## src/rtl/simon_ti_pkg.sv

```systemverilog
// rtl/simon_ti_pkg.sv - shared state encoding, data_rdy codes and Simon size defaults
package simon_ti_pkg;

  localparam int SIMON_P_SIZE = 128;
  localparam int SIMON_ROUNDS = 68;

  typedef enum logic [1:0] {
    ST_IDLE = 2'd0,
    ST_LOAD = 2'd1,
    ST_RUN  = 2'd2,
    ST_DONE = 2'd3
  } ctrl_state_e;

  localparam logic [1:0] DR_IDLE = 2'd0;
  localparam logic [1:0] DR_LOAD = 2'd1;
  localparam logic [1:0] DR_HOLD = 2'd2;
  localparam logic [1:0] DR_RUN  = 2'd3;

endpackage

```

## src/rtl/simon_ti3_rnd_cnt.sv

```systemverilog
// rtl/simon_ti3_rnd_cnt.sv - bit counter, round index and round parity for the RUN phase
module simon_ti3_rnd_cnt #(
  parameter int P_SIZE = 128,
  parameter int ROUNDS = 68,
  parameter int RN_W   = 7,
  parameter int BC_W   = 6
) (
  input  logic            clk,
  input  logic            rst,
  input  logic            en_i,
  input  logic            clr_i,
  output logic            round_end_o,
  output logic            last_round_o,
  output logic [RN_W-1:0] round_num_o,
  output logic            round_par_o
);

  localparam logic [BC_W-1:0] BC_MAX  = BC_W'(P_SIZE/2 - 1);
  localparam logic [RN_W-1:0] RN_LAST = RN_W'(ROUNDS - 1);

  logic [BC_W-1:0] bit_cnt_q, bit_cnt_d;
  logic [RN_W-1:0] round_num_q, round_num_d;
  logic            par_q, par_d;

  assign round_end_o  = (bit_cnt_q == BC_MAX);
  assign last_round_o = (round_num_q == RN_LAST);
  assign round_num_o  = round_num_q;
  assign round_par_o  = par_q;

  // The final round saturates so the index stays valid through the DONE cycle.
  always_comb begin
    bit_cnt_d   = bit_cnt_q;
    round_num_d = round_num_q;
    par_d       = par_q;
    if (clr_i) begin
      bit_cnt_d   = '0;
      round_num_d = '0;
      par_d       = 1'b0;
    end else if (en_i) begin
      if (round_end_o) begin
        bit_cnt_d = '0;
        if (!last_round_o) begin
          round_num_d = round_num_q + RN_W'(1);
          par_d       = ~par_q;
        end
      end else begin
        bit_cnt_d = bit_cnt_q + BC_W'(1);
      end
    end
  end

  always_ff @(posedge clk) begin
    if (rst) begin
      bit_cnt_q   <= '0;
      round_num_q <= '0;
      par_q       <= 1'b0;
    end else begin
      bit_cnt_q   <= bit_cnt_d;
      round_num_q <= round_num_d;
      par_q       <= par_d;
    end
  end

endmodule

```

## src/rtl/simon_ti3_ctrl.sv

```systemverilog
// rtl/simon_ti3_ctrl.sv - load/run sequencer for the 3-share Simon datapath; SIMON_CTRL_KEYCHK_EN enables key underflow abort
module simon_ti3_ctrl
  import simon_ti_pkg::*;
#(
  parameter int P_SIZE = SIMON_P_SIZE,
  parameter int ROUNDS = SIMON_ROUNDS,
  parameter int RN_W   = 7,
  parameter int BC_W   = 6
) (
  input  logic            clk,
  input  logic            rst,
  input  logic            start,
  input  logic            pt_valid,
  output logic            pt_ready,
  input  logic            key_valid,
  output logic            key_req,
  output logic [1:0]      data_rdy,
  output logic            round_counter,
  output logic [RN_W-1:0] round_num,
  output logic            out_valid,
  output logic            busy,
  output logic            done,
  output logic            err
);

  localparam int              LC_W    = $clog2(P_SIZE);
  localparam logic [LC_W-1:0] LC_LAST = LC_W'(P_SIZE - 1);

  ctrl_state_e     state_q, state_d;
  logic [LC_W-1:0] load_cnt_q, load_cnt_d;
  logic [1:0]      data_rdy_q, data_rdy_d;
  logic            busy_q, busy_d;
  logic            done_q, done_d;
  logic            key_abort;
  logic            round_end, last_round;

`ifdef SIMON_CTRL_KEYCHK_EN
  logic err_q;
  assign key_abort = (state_q == ST_RUN) && !key_valid;
  always_ff @(posedge clk) begin
    if (rst) err_q <= 1'b0;
    else if (key_abort) err_q <= 1'b1;
  end
  assign err = err_q;
`else
  logic unused_key_valid;
  assign unused_key_valid = key_valid;
  assign key_abort        = 1'b0;
  assign err              = 1'b0;
`endif

  simon_ti3_rnd_cnt #(
    .P_SIZE(P_SIZE), .ROUNDS(ROUNDS), .RN_W(RN_W), .BC_W(BC_W)
  ) u_rnd_cnt (
    .clk         (clk),
    .rst         (rst),
    .en_i        (state_q == ST_RUN),
    .clr_i       (state_d == ST_IDLE),
    .round_end_o (round_end),
    .last_round_o(last_round),
    .round_num_o (round_num),
    .round_par_o (round_counter)
  );

  always_comb begin
    state_d    = state_q;
    load_cnt_d = load_cnt_q;
    unique case (state_q)
      ST_IDLE: begin
        load_cnt_d = '0;
        if (start) state_d = ST_LOAD;
      end
      ST_LOAD: begin
        if (pt_valid) begin
          if (load_cnt_q == LC_LAST) begin
            load_cnt_d = '0;
            state_d    = ST_RUN;
          end else begin
            load_cnt_d = load_cnt_q + LC_W'(1);
          end
        end
      end
      ST_RUN: begin
        if (key_abort) state_d = ST_IDLE;
        else if (round_end && last_round) state_d = ST_DONE;
      end
      default: state_d = ST_IDLE;
    endcase

    unique case (state_d)
      ST_LOAD: data_rdy_d = DR_LOAD;
      ST_RUN:  data_rdy_d = DR_RUN;
      default: data_rdy_d = DR_IDLE;
    endcase
    busy_d = (state_d != ST_IDLE);
    done_d = (state_d == ST_DONE);
  end

  always_ff @(posedge clk) begin
    if (rst) begin
      state_q    <= ST_IDLE;
      load_cnt_q <= '0;
      data_rdy_q <= DR_IDLE;
      busy_q     <= 1'b0;
      done_q     <= 1'b0;
    end else begin
      state_q    <= state_d;
      load_cnt_q <= load_cnt_d;
      data_rdy_q <= data_rdy_d;
      busy_q     <= busy_d;
      done_q     <= done_d;
    end
  end

  // LOAD freezes the datapath shifters in the very cycle the share source stalls.
  assign data_rdy  = (state_q == ST_LOAD && !pt_valid) ? DR_HOLD : data_rdy_q;
  assign pt_ready  = (state_q == ST_LOAD) && pt_valid;
  assign key_req   = (state_q == ST_RUN);
  assign out_valid = (state_q == ST_RUN) && (round_num >= RN_W'(ROUNDS - 2));
  assign busy      = busy_q;
  assign done      = done_q;

endmodule

```

## config.mk

```make
export PLATFORM = asap7
export DESIGN_NAME = simon_ti3_ctrl
export DESIGN_NICKNAME = d
export VERILOG_FILES = /design/src/rtl/simon_ti_pkg.sv /design/src/rtl/simon_ti3_rnd_cnt.sv /design/src/rtl/simon_ti3_ctrl.sv
export SDC_FILE = /design/constraint.sdc
export NUM_CORES = 1
export LEC_CHECK = 0
export ABC_CLOCK_PERIOD_IN_PS = 500
export BUFFER_PORTS_ARGS = -buffer_cell BUFx4_ASAP7_75t_R
export CAP_MARGIN = 0
export CORE_MARGIN = 1.2
export CORE_UTILIZATION = 30
export CORNER = TC
export CTS_CLUSTER_SIZE = 40
export DETAILED_ROUTE_END_ITERATION = 10
export GPL_TIMING_DRIVEN = 0
export SYNTH_ARGS = -nofsm -noshare
export SYNTH_HDL_FRONTEND = slang
export SYNTH_HIERARCHICAL = 1
export SYNTH_MINIMUM_KEEP_SIZE = 0
export SYNTH_SLANG_ARGS = --single-unit
export TNS_END_PERCENT = 5
```

## constraint.sdc

```tcl
# times in ps, capacitances in fF
create_clock -name clk -period 500 [get_ports clk]
set_input_delay 50 -clock clk [delete_from_list [all_inputs] [get_ports clk]]
set_output_delay 50 -clock clk [all_outputs]
set_load 2 [all_outputs]
```

After elaboration in Yosys (flattened, before gate mapping)
Cells that the tools add are included.

Output and inout bits: 16. Word-level logic and storage cells: 46. Input port bits: 5. Bits in registers: 27.

Equal/unequal tests: 9. Bitwise logic cells: 2. Magnitude comparators: 1. Multiplexer cells: 11. Reductions and logical operators: 12. Add/sub/neg operators: 3.

Operator list (count): adder 7 x 1 -> 7 bit, second input constant (2); == test 7 bit, second input constant (2); two-way mux 7 bit (2); case mux 7 bit (2 select lines) (1); two-way mux 2 bit (5); >= comparator 7 bit, second input constant (1); adder 6 x 1 -> 6 bit, second input constant (1); == test 2 bit, second input constant (3); == test 6 bit, second input constant (1); two-way mux 6 bit (1); case mux 2 bit (3 select lines) (1); == test 2 x 1 -> 1 bit, second input constant (2); logical AND 1 bit (4); zero test 2 bit (2); case mux 2 bit (2 select lines) (1); nonzero test 2 bit (2); AND reduction 3 bit (1); != test 2 bit, second input constant (1); inverter 1 bit (2); AND reduction 2 bit (1); OR reduction 2 bit (1); zero test 1 bit (1).

Longest topological paths before layout
Gate-level depths: netlist of the first run.

Depth after elaboration: 6. Gate-level depth with buffers: 11. Depth with buffers taken out: 10.

Cells and area by module
Netlist of the first run, hierarchy kept.

By module, submodules not included: simon_ti3_ctrl (seq. area each 3.791 um2, times used 1, cells each 82, area each 10.089 um2); simon_ti3_rnd_cnt (seq. area each 4.082 um2, times used 1, cells each 76, area each 9.667 um2).

Least setup slack after synthesis of the first run
OpenSTA, ideal clock, no wires.

Path type: reg2reg. Start: register u_rnd_cnt.round_num_q[1] (netlist: u_rnd_cnt/round_num_o[1]). End: register u_rnd_cnt.bit_cnt_q[1]. Period minus slack after synthesis: 328.8 ps. Stages on the path, launching flop included: 11. Path buffers: 1. Required time: 479.7 ps. Data arrival time: 308.5 ps. Setup slack: 171.2 ps. Library setup time: 20.3 ps. Cell sequence: DFFHQNx1 > NOR2x1 > AND2x2 > AND2x2 > AND3x1 > OA22x2 > NAND2x2 > AND2x2 > NOR2x1 > BUFx2 > AND3x1.

Word-level cells in the longest chain between the ends: 6.

Ends and longest elaborated chain: from (decl) (line simon_ti3_rnd_cnt.sv:22) `logic [RN_W-1:0] round_num_q, round_num_d;`; from (signal assigned) (line simon_ti3_rnd_cnt.sv:59) `round_num_q <= round_num_d;`; == test 7 bit (line simon_ti3_rnd_cnt.sv:26) `assign last_round_o = (round_num_q == RN_LAST);`; via last_round (line simon_ti3_ctrl.sv:35) `logic round_end, last_round;`; logical AND 1 bit (line simon_ti3_ctrl.sv:85) `else if (round_end && last_round) state_d = ST_DONE;`; two-way mux 2 bit (line simon_ti3_ctrl.sv:85); case mux 2 bit (3 select lines) (line simon_ti3_ctrl.sv:68) `unique case (state_q)`; zero test 2 bit (line simon_ti3_ctrl.sv:58) `.clr_i (state_d == ST_IDLE),`; OR reduction 2 bit (no source line); to (signal assigned) (line simon_ti3_rnd_cnt.sv:58) `bit_cnt_q <= bit_cnt_d;`; to (decl) (line simon_ti3_rnd_cnt.sv:21) `logic [BC_W-1:0] bit_cnt_q, bit_cnt_d;`.

The timed path passes the listed nets, and every way through them passes these cells. A chain may end at the register's enable or synchronous reset.

Worst setup path after layout of the first run
Start: register u_rnd_cnt.round_num_q[1] (netlist: u_rnd_cnt/round_num_o[1]). End: register u_rnd_cnt.round_num_q[4] (netlist: u_rnd_cnt/round_num_o[4]).

Word-level cells in the longest chain between the ends: 6. Elaborated cells on any way between the ends: 9. Those cells by class: 1 x add/sub; 1 x eq/ne; 2 x mux; 1 x bitwise; 4 x reduce/logical.

Ends and longest elaborated chain (line): == test 7 bit (*) (simon_ti3_rnd_cnt.sv:26); via last_round (simon_ti3_ctrl.sv:35); logical AND 1 bit (simon_ti3_ctrl.sv:85); two-way mux 2 bit (simon_ti3_ctrl.sv:85); case mux 2 bit (3 select lines) (simon_ti3_ctrl.sv:68); zero test 2 bit (simon_ti3_ctrl.sv:58); OR reduction 2 bit (no source line).

Mark *: on every way through the listed nets, which the timed path passes. The rest lies on a longest branch.

==> impl_metrics.py, run 1 <==
metrics = {
    "floorplanning": {
        "rows": 29,
        "dieArea_um2": 111,
        "pin_count": 21,
        "fp.dieW_um": 10.5,
        "start_util_pct": 31.4,
        "die_y_um": 10.5,
        "core_um2": 63.0,
    },
    "finish": {
        "final_net_count": 186,
        "finish.utilization_pct": 37.6,
        "fill_cells": 326,
        "antenna_cells": 0,
        "area_growth_pct": 20.0,
        "drive_gt1_share_pct": 34.4,
    },
    "clock_tree": {
        "cts_root_buf": "BUFx2",
        "clk_pin_slew_ps": 48,
        "post-cts-setup-buffers": 0,
        "cts_resized": 0,
        "clock-sinks": 27,
        "holdBufCountCts": 0,
        "tritoncts": "done",
        "clock_path_buffers": 2,
        "cts_htree_levels": 1,
        "cts_buffers": 3,
        "clock_latency_ps": 53,
    },
    "critical_path": {
        "arrival_ps": 403,
        "r2r_setup_slack_ps": 137,
        "crit_required_ps": 540,
        "critPathLaunchType": "flip-flop",
        "worstPathMaxFanout": 10,
        "criticalPathCategory": "flip-flop to flip-flop",
        "endpoint_kind": "flip-flop",
    },
    "global_route": {
        "grt_pass1_vias": 1271,
        "m3_usage_pct": 7.13,
        "grt_pass1_wl_um": 575,
        "grtUsagem4_pct": 2.08,
        "grt_busiest_layer": "M2",
        "grt_overflow": 0,
        "m2_usage_pct": 8.94,
        "grt_usage_pct": 3.90,
        "grt_start_max_net_pins": 16,
    },
    "sta": {
        "hold_viol": 0,
        "post-route-period-util_pct": 72.5,
        "setup_viol_count_final": 0,
        "relSlewSlack_pct": 78.6,
        "finalSetupTns_ps": 0,
        "fin_skew_ps": 5.81,
        "rsz0062_at_grt": "no",
        "fmax_mhz": 2760,
        "min_period_ps": 363,
        "maxSlewViolCount": 0,
        "worstMarginPinSlew_ps": 68.6,
    },
    "run_status": {
        "outcome": "finished, final reports clean",
    },
    "routing": {
        "vias": 1331,
        "wl_per_cell_um": 1.40,
        "wl_m2_um": 154,
        "final_antenna_net_count": 0,
        "drtIter0Drc": 53,
        "drc": 0,
        "viasPerCell": 5.59,
        "drt_wl_total_um": 333,
        "wl_m4_um": 26,
        "drt_first_pass_iters": 2,
        "wl_m3_um": 145,
    },
    "placed_design": {
        "dp_hpwl_um": 254,
        "gp_congestion": 0.542,
        "numPortBuffers": 18,
    },
    "synth": {
        "syn-cell-area_um2": 19.8,
        "synth_flop_cell": "DFFHQNx1",
        "avgSynthCellArea_um2": 0.125,
        "syn_nets": 163,
        "synth_cell_types": 33,
        "yosys_warnings": 33,
        "synthArstFlopShare_pct": 0,
        "netlist_instances": 158,
        "synth_seq_cells": 27,
        "yosysSeqAreaShare_pct": 39.9,
    },
    "run": {
        "maxCapViolCount": 0,
    },
    "power_and_ir_drop": {
        "p_leak_nw": 22.6,
        "ir_worst_vdd_mv": 1.24,
        "p_per_area_nw_per_um2": 4540,
    },
    "min_path": {
        "hold_class": "primary input to flip-flop",
    },
}
[where the power goes]
group | switching (mW) | internal, mW | leakage [nW]
clock | 0.0197 | 0.0146 | 0.512
combinational | 0.00529 | 0.00410 | 16.2
sequential | 0.000246 | 0.0638 | 5.94
total | 0.0252 | 0.0825 | 22.6
[state kept, by name, indices dropped and copies added, names as in the netlist]
register               flops
u_rnd_cnt/round_par_o      1
state_q                    2
u_rnd_cnt/round_num_o      7
data_rdy_q                 2
done                       1
load_cnt_q                 7
u_rnd_cnt/bit_cnt_q        6
busy                       1
[worst paths after layout]
check             cells after the start                               endpoint                                  start
hold reg to reg                       2    u_rnd_cnt/bit_cnt_q[2]$_SDFFE_PP0P_    u_rnd_cnt/bit_cnt_q[2]$_SDFFE_PP0P_
setup reg to reg                     10  u_rnd_cnt/round_num_o[4]$_SDFFE_PP0P_  u_rnd_cnt/round_num_o[1]$_SDFFE_PP0P_
hold / removal                        3  u_rnd_cnt/round_num_o[1]$_SDFFE_PP0P_                                    rst
setup / recovery                     10  u_rnd_cnt/round_num_o[4]$_SDFFE_PP0P_  u_rnd_cnt/round_num_o[1]$_SDFFE_PP0P_
[cell type report]
cell class                      count  area [µm²]  share of cell area [%]
Multi-Input combinational cell     98        10.1                    42.7
Sequential cell                    27        7.87                    33.2
Timing Repair Buffer               18        1.84                    7.75
Tap cell                           58        1.69                    7.13
Inverter                           26        1.18                    4.98
Buffer                              6       0.525                    2.21
Clock buffer                        4       0.423                    1.78
Tie cell                            1      0.0437                   0.185
[synth_stat cells (4+ instances only)]
| cell | count | share of area, % |
|---|---|---|
| OR3x1 | 7 | 3.1 |
| NAND2x1 | 7 | 3.1 |
| AND3x1 | 13 | 5.8 |
| NOR2x1 | 4 | 1.8 |
| DFFHQNx1 | 27 | 40 |
| AOI21x1 | 4 | 2.4 |
| OR2x2 | 5 | 2.2 |
| OA21x2 | 10 | 5.2 |
| AO21x1 | 5 | 2.2 |
| AND2x2 | 9 | 4.0 |
| OAI21x1 | 8 | 4.7 |
| BUFx2 | 4 | 1.5 |
| OR5x1 | 6 | 3.5 |
| INVx1 | 24 | 5.3 |
[cells by family (layout without fill, tap and decap cells)]
group,Yosys count,count (layout),share of synthesized area [%]
xor+xnor,3,3,2.58
flops,27,27,39.9
other cells,1,1,0.221
simple gates,61,61,29.2
compound gates,34,34,19.6
buf+inv,32,54,8.63
[stage by stage]
step           worst slack, ps  total power, mW  hold WS [ps]  area, µm²  instances
2_1_floorplan              171           0.0738          63.0       19.8        158
3_5_place_dp               144           0.0765          64.9       23.3        234
6_report                   137            0.108          35.2       23.7        238
5_1_grt                    120            0.111          31.7       23.7        238
4_1_cts                    136            0.109          33.2       23.7        238
3_3_place_gp               142           0.0765          64.5       23.3        234
[cells in the final DEF, fill, tap and decap left out, types with 2 or more instances in the layout]
cell type / netlist / layout
OA22x2: 2 / 2
AND4x1: 3 / 3
BUFx4: 0 / 18
XNOR2x1: 2 / 2
AOI21x1: 4 / 4
AND3x1: 13 / 13
AND2x2: 9 / 9
NOR2x1: 4 / 4
OR2x2: 5 / 5
AO21x1: 5 / 5
INVx1: 24 / 24
OR3x1: 7 / 7
BUFx2: 4 / 7
DFFHQNx1: 27 / 27
OA21x2: 10 / 10
OR5x1: 6 / 6
OAI21x1: 8 / 8
NAND2x1: 7 / 7
OR4x1: 3 / 3
[layer usage]
| layer | up-vias | share of wire, % |
|---|---|---|
| M1 | 576 | - |
| M2 | 699 | 46 |
| M3 | 46 | 44 |
| M4 | 10 | 7.8 |
| M5 | 0 | 1.8 |
| M6 | 0 | 0 |
| M7 | - | 0 |
[worst max-delay path, cell delays in order, from the launching register on]
cell and delay (ps):
DFFHQNx1 80, NOR2x1 24, AND2x2 26, AND2x2 20, AND3x1 32, OA22x2 33
NAND2x2 13, AND2x2 24, NOR2x1 22, BUFx2 41, AND3x1 31
No activity file was read; power rests on OpenSTA's default activity.
==> inputs of run 2 (changes only) <==
Settings changed: ABC_CLOCK_PERIOD_IN_PS 500 to 363.
Clock period 500 ps to 363 ps, I/O delays scaled along.
==> run 2 against run 1 <==
- critical endpoint unchanged
- worst setup slack worse by 120 ps
- worst hold slack got worse by 14 ps
- clock skew up 0.16 ps
- non-clock buffer count increased by 1
- die area stayed put
- sequential share of layout area is 0.14 points lower
- sequential cell count unchanged
- cell count up 0.42%
==> impl_metrics.py, run 2 (synthesis results as in run 1) <==
metrics = {
    "global_route": {
        "grt_pass1_wl_um": 578,
        "grt_overflow": 0,
        "grt_busiest_layer": "M2",
        "grt_usage_pct": 3.93,
        "grt_start_max_net_pins": 16,
        "m3_usage_pct": 7.13,
        "m2_usage_pct": 9.07,
        "grt_pass1_vias": 1270,
        "grtUsagem4_pct": 2.08,
    },
    "clock_tree": {
        "clk_pin_slew_ps": 48,
        "cts_buffers": 3,
        "clock-sinks": 27,
        "clock_path_buffers": 2,
        "clock_latency_ps": 53,
        "cts_htree_levels": 1,
        "cts_root_buf": "BUFx2",
        "tritoncts": "done",
    },
    "power_and_ir_drop": {
        "p_per_area_nw_per_um2": 6240,
        "p_total_mw": 0.149,
        "ir_worst_vdd_mv": 1.71,
        "p_leak_nw": 22.9,
    },
    "critical_path": {
        "worstPathMaxFanout": 10,
        "crit_required_ps": 407,
        "arrival_ps": 388,
        "crit_top_cell": "AND2x2",
        "crit_chain": "BUFx6f, NOR2x1, AND2x2, AND2x2, AND3x1, OA22x2, NAND2x2, AND2x2, NOR2x1, BUFx3, AND3x1",
        "criticalPathCategory": "flip-flop to flip-flop",
        "crit_buf_inv": 2,
        "r2r_start": "u_rnd_cnt/round_num_o[0]$_SDFFE_PP0P_",
        "slowest_delay_ps": 61,
        "r2r_setup_slack_ps": 19,
        "rr_endpoint": "u_rnd_cnt/round_num_o[4]$_SDFFE_PP0P_",
        "path_delay_family": "simple AND/OR/NAND/NOR gates",
        "rr_worst_depth": 11,
        "critPathLaunchType": "flip-flop",
        "cp_slowest_cell": "DFFHQNx1",
        "endpoint_kind": "flip-flop",
    },
    "routing": {
        "wl_per_cell_um": 1.40,
        "vias": 1339,
        "viasPerCell": 5.60,
        "drtIter0Drc": 44,
        "drc": 0,
        "drt_wl_total_um": 335,
        "drt_first_pass_iters": 2,
        "final_antenna_net_count": 0,
    },
    "min_path": {
        "hold_class": "primary input to flip-flop",
        "holdPathEnd": "data_rdy_q[1]$_SDFF_PP0_",
        "hp-start": "start",
        "min_path_cells": 3,
    },
    "run": {
        "maxCapViolCount": 0,
    },
    "sta": {
        "whs_ps": 21.3,
        "fin_skew_ps": 5.98,
        "rsz0062_at_grt": "no",
        "maxSlewViolCount": 0,
        "fmax_mhz": 2910,
        "worstMarginPinSlew_ps": 68.6,
        "finalSetupTns_ps": 0,
        "setup_viol_count_final": 0,
        "hold_viol": 0,
        "post-route-period-util_pct": 94.8,
        "relSlewSlack_pct": 78.6,
        "min_period_ps": 344,
    },
    "floorplanning": {
        "die_y_um": 10.5,
        "dieArea_um2": 111,
        "pin_count": 21,
        "fp.dieW_um": 10.5,
        "core_um2": 63.0,
        "rows": 29,
        "start_util_pct": 31.4,
    },
    "finish": {
        "final_net_count": 187,
        "stdcell_count": 239,
        "area_growth_pct": 20.5,
        "final_common_cell": "DFFHQNx1",
        "final_cell_mix": "DFFHQNx1 (27), INVx1 (24), BUFx4 (18)",
        "fill_cells": 328,
        "drive_gt1_share_pct": 34.8,
        "antenna_cells": 0,
    },
    "placed_design": {
        "dp.cells": 234,
        "gp_congestion": 0.542,
        "numPortBuffers": 18,
        "dp_hpwl_um": 254,
    },
    "run_status": {
        "outcome": "finished, final reports clean",
    },
}
[run 2: changes by cell type in the layout (fill, tap and decap cells not counted)]
cell	before	now
BUFx3	1	3
BUFx2	7	6
[run 2: final cells by class]
type | instances | area [µm²] | share of cell area [%]
repair buffers | 19 | 1.92 | 8.08
flip-flops and latches | 27 | 7.87 | 33.1
tie cells | 1 | 0.0437 | 0.184
clock buffers | 4 | 0.423 | 1.78
well taps | 58 | 1.69 | 7.10
multi-input cells | 98 | 10.1 | 42.6
inverters | 26 | 1.18 | 4.96
plain buffers | 6 | 0.539 | 2.27
[run 2: how the worst max path moves through the flow]
stage | start | to | slack [ps] | cells past startpoint
2_1_floorplan | u_rnd_cnt/round_num_o[1]$_SDFFE_PP0P_ | u_rnd_cnt/bit_cnt_q[1]$_SDFFE_PP0P_ | 34 | 10
5_1_grt | u_rnd_cnt/round_num_o[0]$_SDFFE_PP0P_ | u_rnd_cnt/bit_cnt_q[5]$_SDFFE_PP0P_ | 3 | 11
4_1_cts | u_rnd_cnt/round_num_o[0]$_SDFFE_PP0P_ | u_rnd_cnt/bit_cnt_q[2]$_SDFFE_PP0P_ | 8 | 11
3_3_place_gp | u_rnd_cnt/round_num_o[1]$_SDFFE_PP0P_ | u_rnd_cnt/bit_cnt_q[2]$_SDFFE_PP0P_ | 5 | 10
3_5_place_dp | u_rnd_cnt/round_num_o[1]$_SDFFE_PP0P_ | u_rnd_cnt/bit_cnt_q[2]$_SDFFE_PP0P_ | 7 | 10
6_report | u_rnd_cnt/round_num_o[0]$_SDFFE_PP0P_ | u_rnd_cnt/round_num_o[4]$_SDFFE_PP0P_ | 19 | 11
[run 2: repair_timing]
item	in CTS	in global routing
endpoints found under the setup margin	3	7
hold buffers	0	0
resized for setup	0	1
setup buffers	1	0
[run 2: worst reg2reg max path, stage by stage (launching register included)]
cell	delay (ps)
DFFHQNx1	61
BUFx6f	24
NOR2x1	17
AND2x2	25
AND2x2	20
AND3x1	32
OA22x2	33
NAND2x2	13
AND2x2	24
NOR2x1	22
BUFx3	35
AND3x1	30
[run 2: power by group]
group          switching [mW]  internal, mW  total (mW)
clock network          0.0271        0.0201      0.0473
registers            0.000339        0.0878      0.0882
logic                 0.00731       0.00573      0.0131
[run 2: metal layers]
layer	up-vias	wire [µm]
M7	-	0
M6	0	0
M5	0	6
M4	10	28
M3	54	145
M2	697	154
M1	578	-
[run 2: stage by stage]
| stage | setup slack [ps] | area (µm²) | utilization (%) |
|---|---|---|---|
| finish | 18.9 | 23.8 | 37.8 |
| global route | 2.91 | 23.8 | 37.8 |
| CTS | 8.47 | 23.8 | 37.8 |
| detailed placement | 7.20 | 23.3 | 37.0 |
| global placement | 5.09 | 23.3 | 37.0 |
| floorplan | 34.2 | 19.8 | - |
==> inputs of run 3 (changes only) <==
Settings changed: CTS_BUF_LIST from default to BUFx2_ASAP7_75t_R BUFx4_ASAP7_75t_R BUFx8_ASAP7_75t_R, SLEW_MARGIN from default to 20.
==> run 3 against run 2 <==
- cell count is the same
- clock skew is 0.42 ps higher
- utilization down 0.23 points
- sequential cell count is the same
- critical path depth did not move
- count of clock-buffer cells in the layout is 1 lower
- first-iteration DRC count grew 16%
- critical path type unchanged
- critical endpoint is now u_rnd_cnt/bit_cnt_q[3]$_SDFFE_PP0P_
==> impl_metrics.py, run 3 (synthesis results as in run 1) <==
metrics = {
    "floorplanning": {
        "rows": 29,
        "pin_count": 21,
        "start_util_pct": 31.4,
        "core_um2": 63.0,
        "dieArea_um2": 111,
        "fp.dieW_um": 10.5,
        "die_y_um": 10.5,
    },
    "clock_tree": {
        "holdBufCountCts": 0,
        "cts_htree_levels": 1,
        "clk_pin_slew_ps": 48,
        "cts_root_buf": "BUFx2",
        "clock-sinks": 27,
        "cts_buffers": 3,
        "clock_path_buffers": 2,
        "tritoncts": "done",
        "clock_latency_ps": 53,
    },
    "routing": {
        "drt_first_pass_iters": 2,
        "wl_m4_um": 27,
        "drc": 0,
        "wl_per_cell_um": 1.40,
        "wl_m2_um": 155,
        "drtIter0Drc": 51,
        "viasPerCell": 5.56,
        "wl_m3_um": 146,
        "drt_wl_total_um": 335,
        "final_antenna_net_count": 0,
        "vias": 1330,
    },
    "finish": {
        "multi_input_area_um2": 10.1,
        "final_common_cell": "DFFHQNx1",
        "final_net_count": 187,
        "fill_cells": 329,
        "final_cell_mix": "DFFHQNx1 (27), INVx1 (24), BUFx4 (18)",
        "area_growth_pct": 19.8,
        "stdcell_count": 239,
        "regArea_um2": 7.87,
        "antenna_cells": 0,
        "drive_gt1_share_pct": 34.8,
    },
    "sta": {
        "finalSetupTns_ps": 0,
        "fmax_mhz": 2910,
        "fin_skew_ps": 6.39,
        "relSlewSlack_pct": 78.7,
        "hold_viol": 0,
        "worstMarginPinSlew_ps": 68.3,
        "min_period_ps": 344,
        "rsz0062_at_grt": "no",
        "setup_viol_count_final": 0,
        "post-route-period-util_pct": 94.8,
        "whs_ps": 21.5,
        "maxSlewViolCount": 0,
    },
    "critical_path": {
        "critPathLaunchType": "flip-flop",
        "arrival_ps": 388,
        "criticalPathCategory": "flip-flop to flip-flop",
        "crit_required_ps": 406,
        "worstPathMaxFanout": 10,
        "endpoint_kind": "flip-flop",
        "startpoint": "u_rnd_cnt/round_num_o[0]$_SDFFE_PP0P_",
        "r2r_start": "u_rnd_cnt/round_num_o[0]$_SDFFE_PP0P_",
    },
    "placed_design": {
        "gp_congestion": 0.542,
        "numPortBuffers": 18,
        "dp.cells": 234,
        "dp_hpwl_um": 254,
    },
    "power_and_ir_drop": {
        "p_per_area_nw_per_um2": 5820,
        "ir_worst_vdd_mv": 1.82,
        "p_leak_nw": 22.6,
    },
    "global_route": {
        "grt_pass1_wl_um": 576,
        "grt_start_max_net_pins": 16,
        "grt_overflow": 0,
        "grt_pass1_vias": 1270,
        "grt_usage_pct": 3.90,
    },
    "min_path": {
        "hp-start": "rst",
        "hold_class": "primary input to flip-flop",
    },
    "run": {
        "maxCapViolCount": 0,
    },
    "run_status": {
        "outcome": "finished, final reports clean",
    },
}
==> run 3: cell types whose count changed in the layout (fill, tap and decap cells not counted) <==
cell,change
BUFx10,-1
INVx2,+1
==> run 3: repair_timing <==
| item | CTS | global route |
|---|---|---|
| setup endpoints to repair | 3 | 7 |
| resized for setup | 0 | 1 |
| setup buffers | 1 | 0 |
==> run 3: per-layer routing <==
layer | part of all wire (%) | global-route usage [%] | vias up
M1 | - | - | 578
M2 | 46 | 8.97 | 695
M3 | 44 | 7.16 | 50
M4 | 8.1 | 2.08 | 7
M5 | 1.5 | 0.796 | 0
M6 | 0 | 0 | 0
M7 | 0 | 0 | -
==> run 3: layout make-up <==
| type | instances | share of cell area (%) |
|---|---|---|
| inverter | 26 | 4.99 |
| clock buffer | 3 | 0.924 |
| sequential | 27 | 33.3 |
| timing repair buffer | 19 | 8.13 |
| tie | 1 | 0.185 |
| multi-input combinational | 98 | 42.8 |
| buffer | 6 | 2.28 |
| tap | 58 | 7.15 |
| clock inverter | 1 | 0.246 |
==> run 3: through the flow <==
| stage | area, µm² | setup slack, ps | total power, mW | utilization, % |
|---|---|---|---|---|
| finish | 23.7 | 18.8 | 0.138 | 37.6 |
| global route | 23.7 | 3.07 | 0.142 | 37.6 |
| CTS | 23.6 | 8.57 | 0.139 | 37.5 |
| detailed placement | 23.3 | 7.20 | 0.105 | 37.0 |
| global placement | 23.3 | 5.09 | 0.105 | 37.0 |
| floorplan | 19.8 | 34.2 | 0.102 | - |
==> run 3: critical path, stage by stage, from the launching register on <==
cell,delay [ps]
DFFHQNx1,61
BUFx6f,24
NOR2x1,16
AND2x2,25
AND2x2,20
AND3x1,32
OA22x2,33
NAND2x2,13
AND2x2,24
NOR2x1,22
BUFx3,35
AND3x1,28
==> run 3: path summary, 6_finish.rpt <==
check	end	slack (ps)	cells past startpoint
worst max-delay path	u_rnd_cnt/bit_cnt_q[3]$_SDFFE_PP0P_	19	11
worst min register to register	u_rnd_cnt/bit_cnt_q[2]$_SDFFE_PP0P_	63	2
worst min-delay path	busy$_SDFF_PP0_	21	3
worst max register to register	u_rnd_cnt/bit_cnt_q[3]$_SDFFE_PP0P_	19	11
==> run 3: power breakdown <==
part	leakage [nW]	internal [mW]	switching (mW)	total [mW]
sequential	5.94	0.0878	0.000337	0.0882
combinational	16.4	0.00573	0.00730	0.0130
clock	0.256	0.00938	0.0270	0.0364
total	22.6	0.103	0.0346	0.138
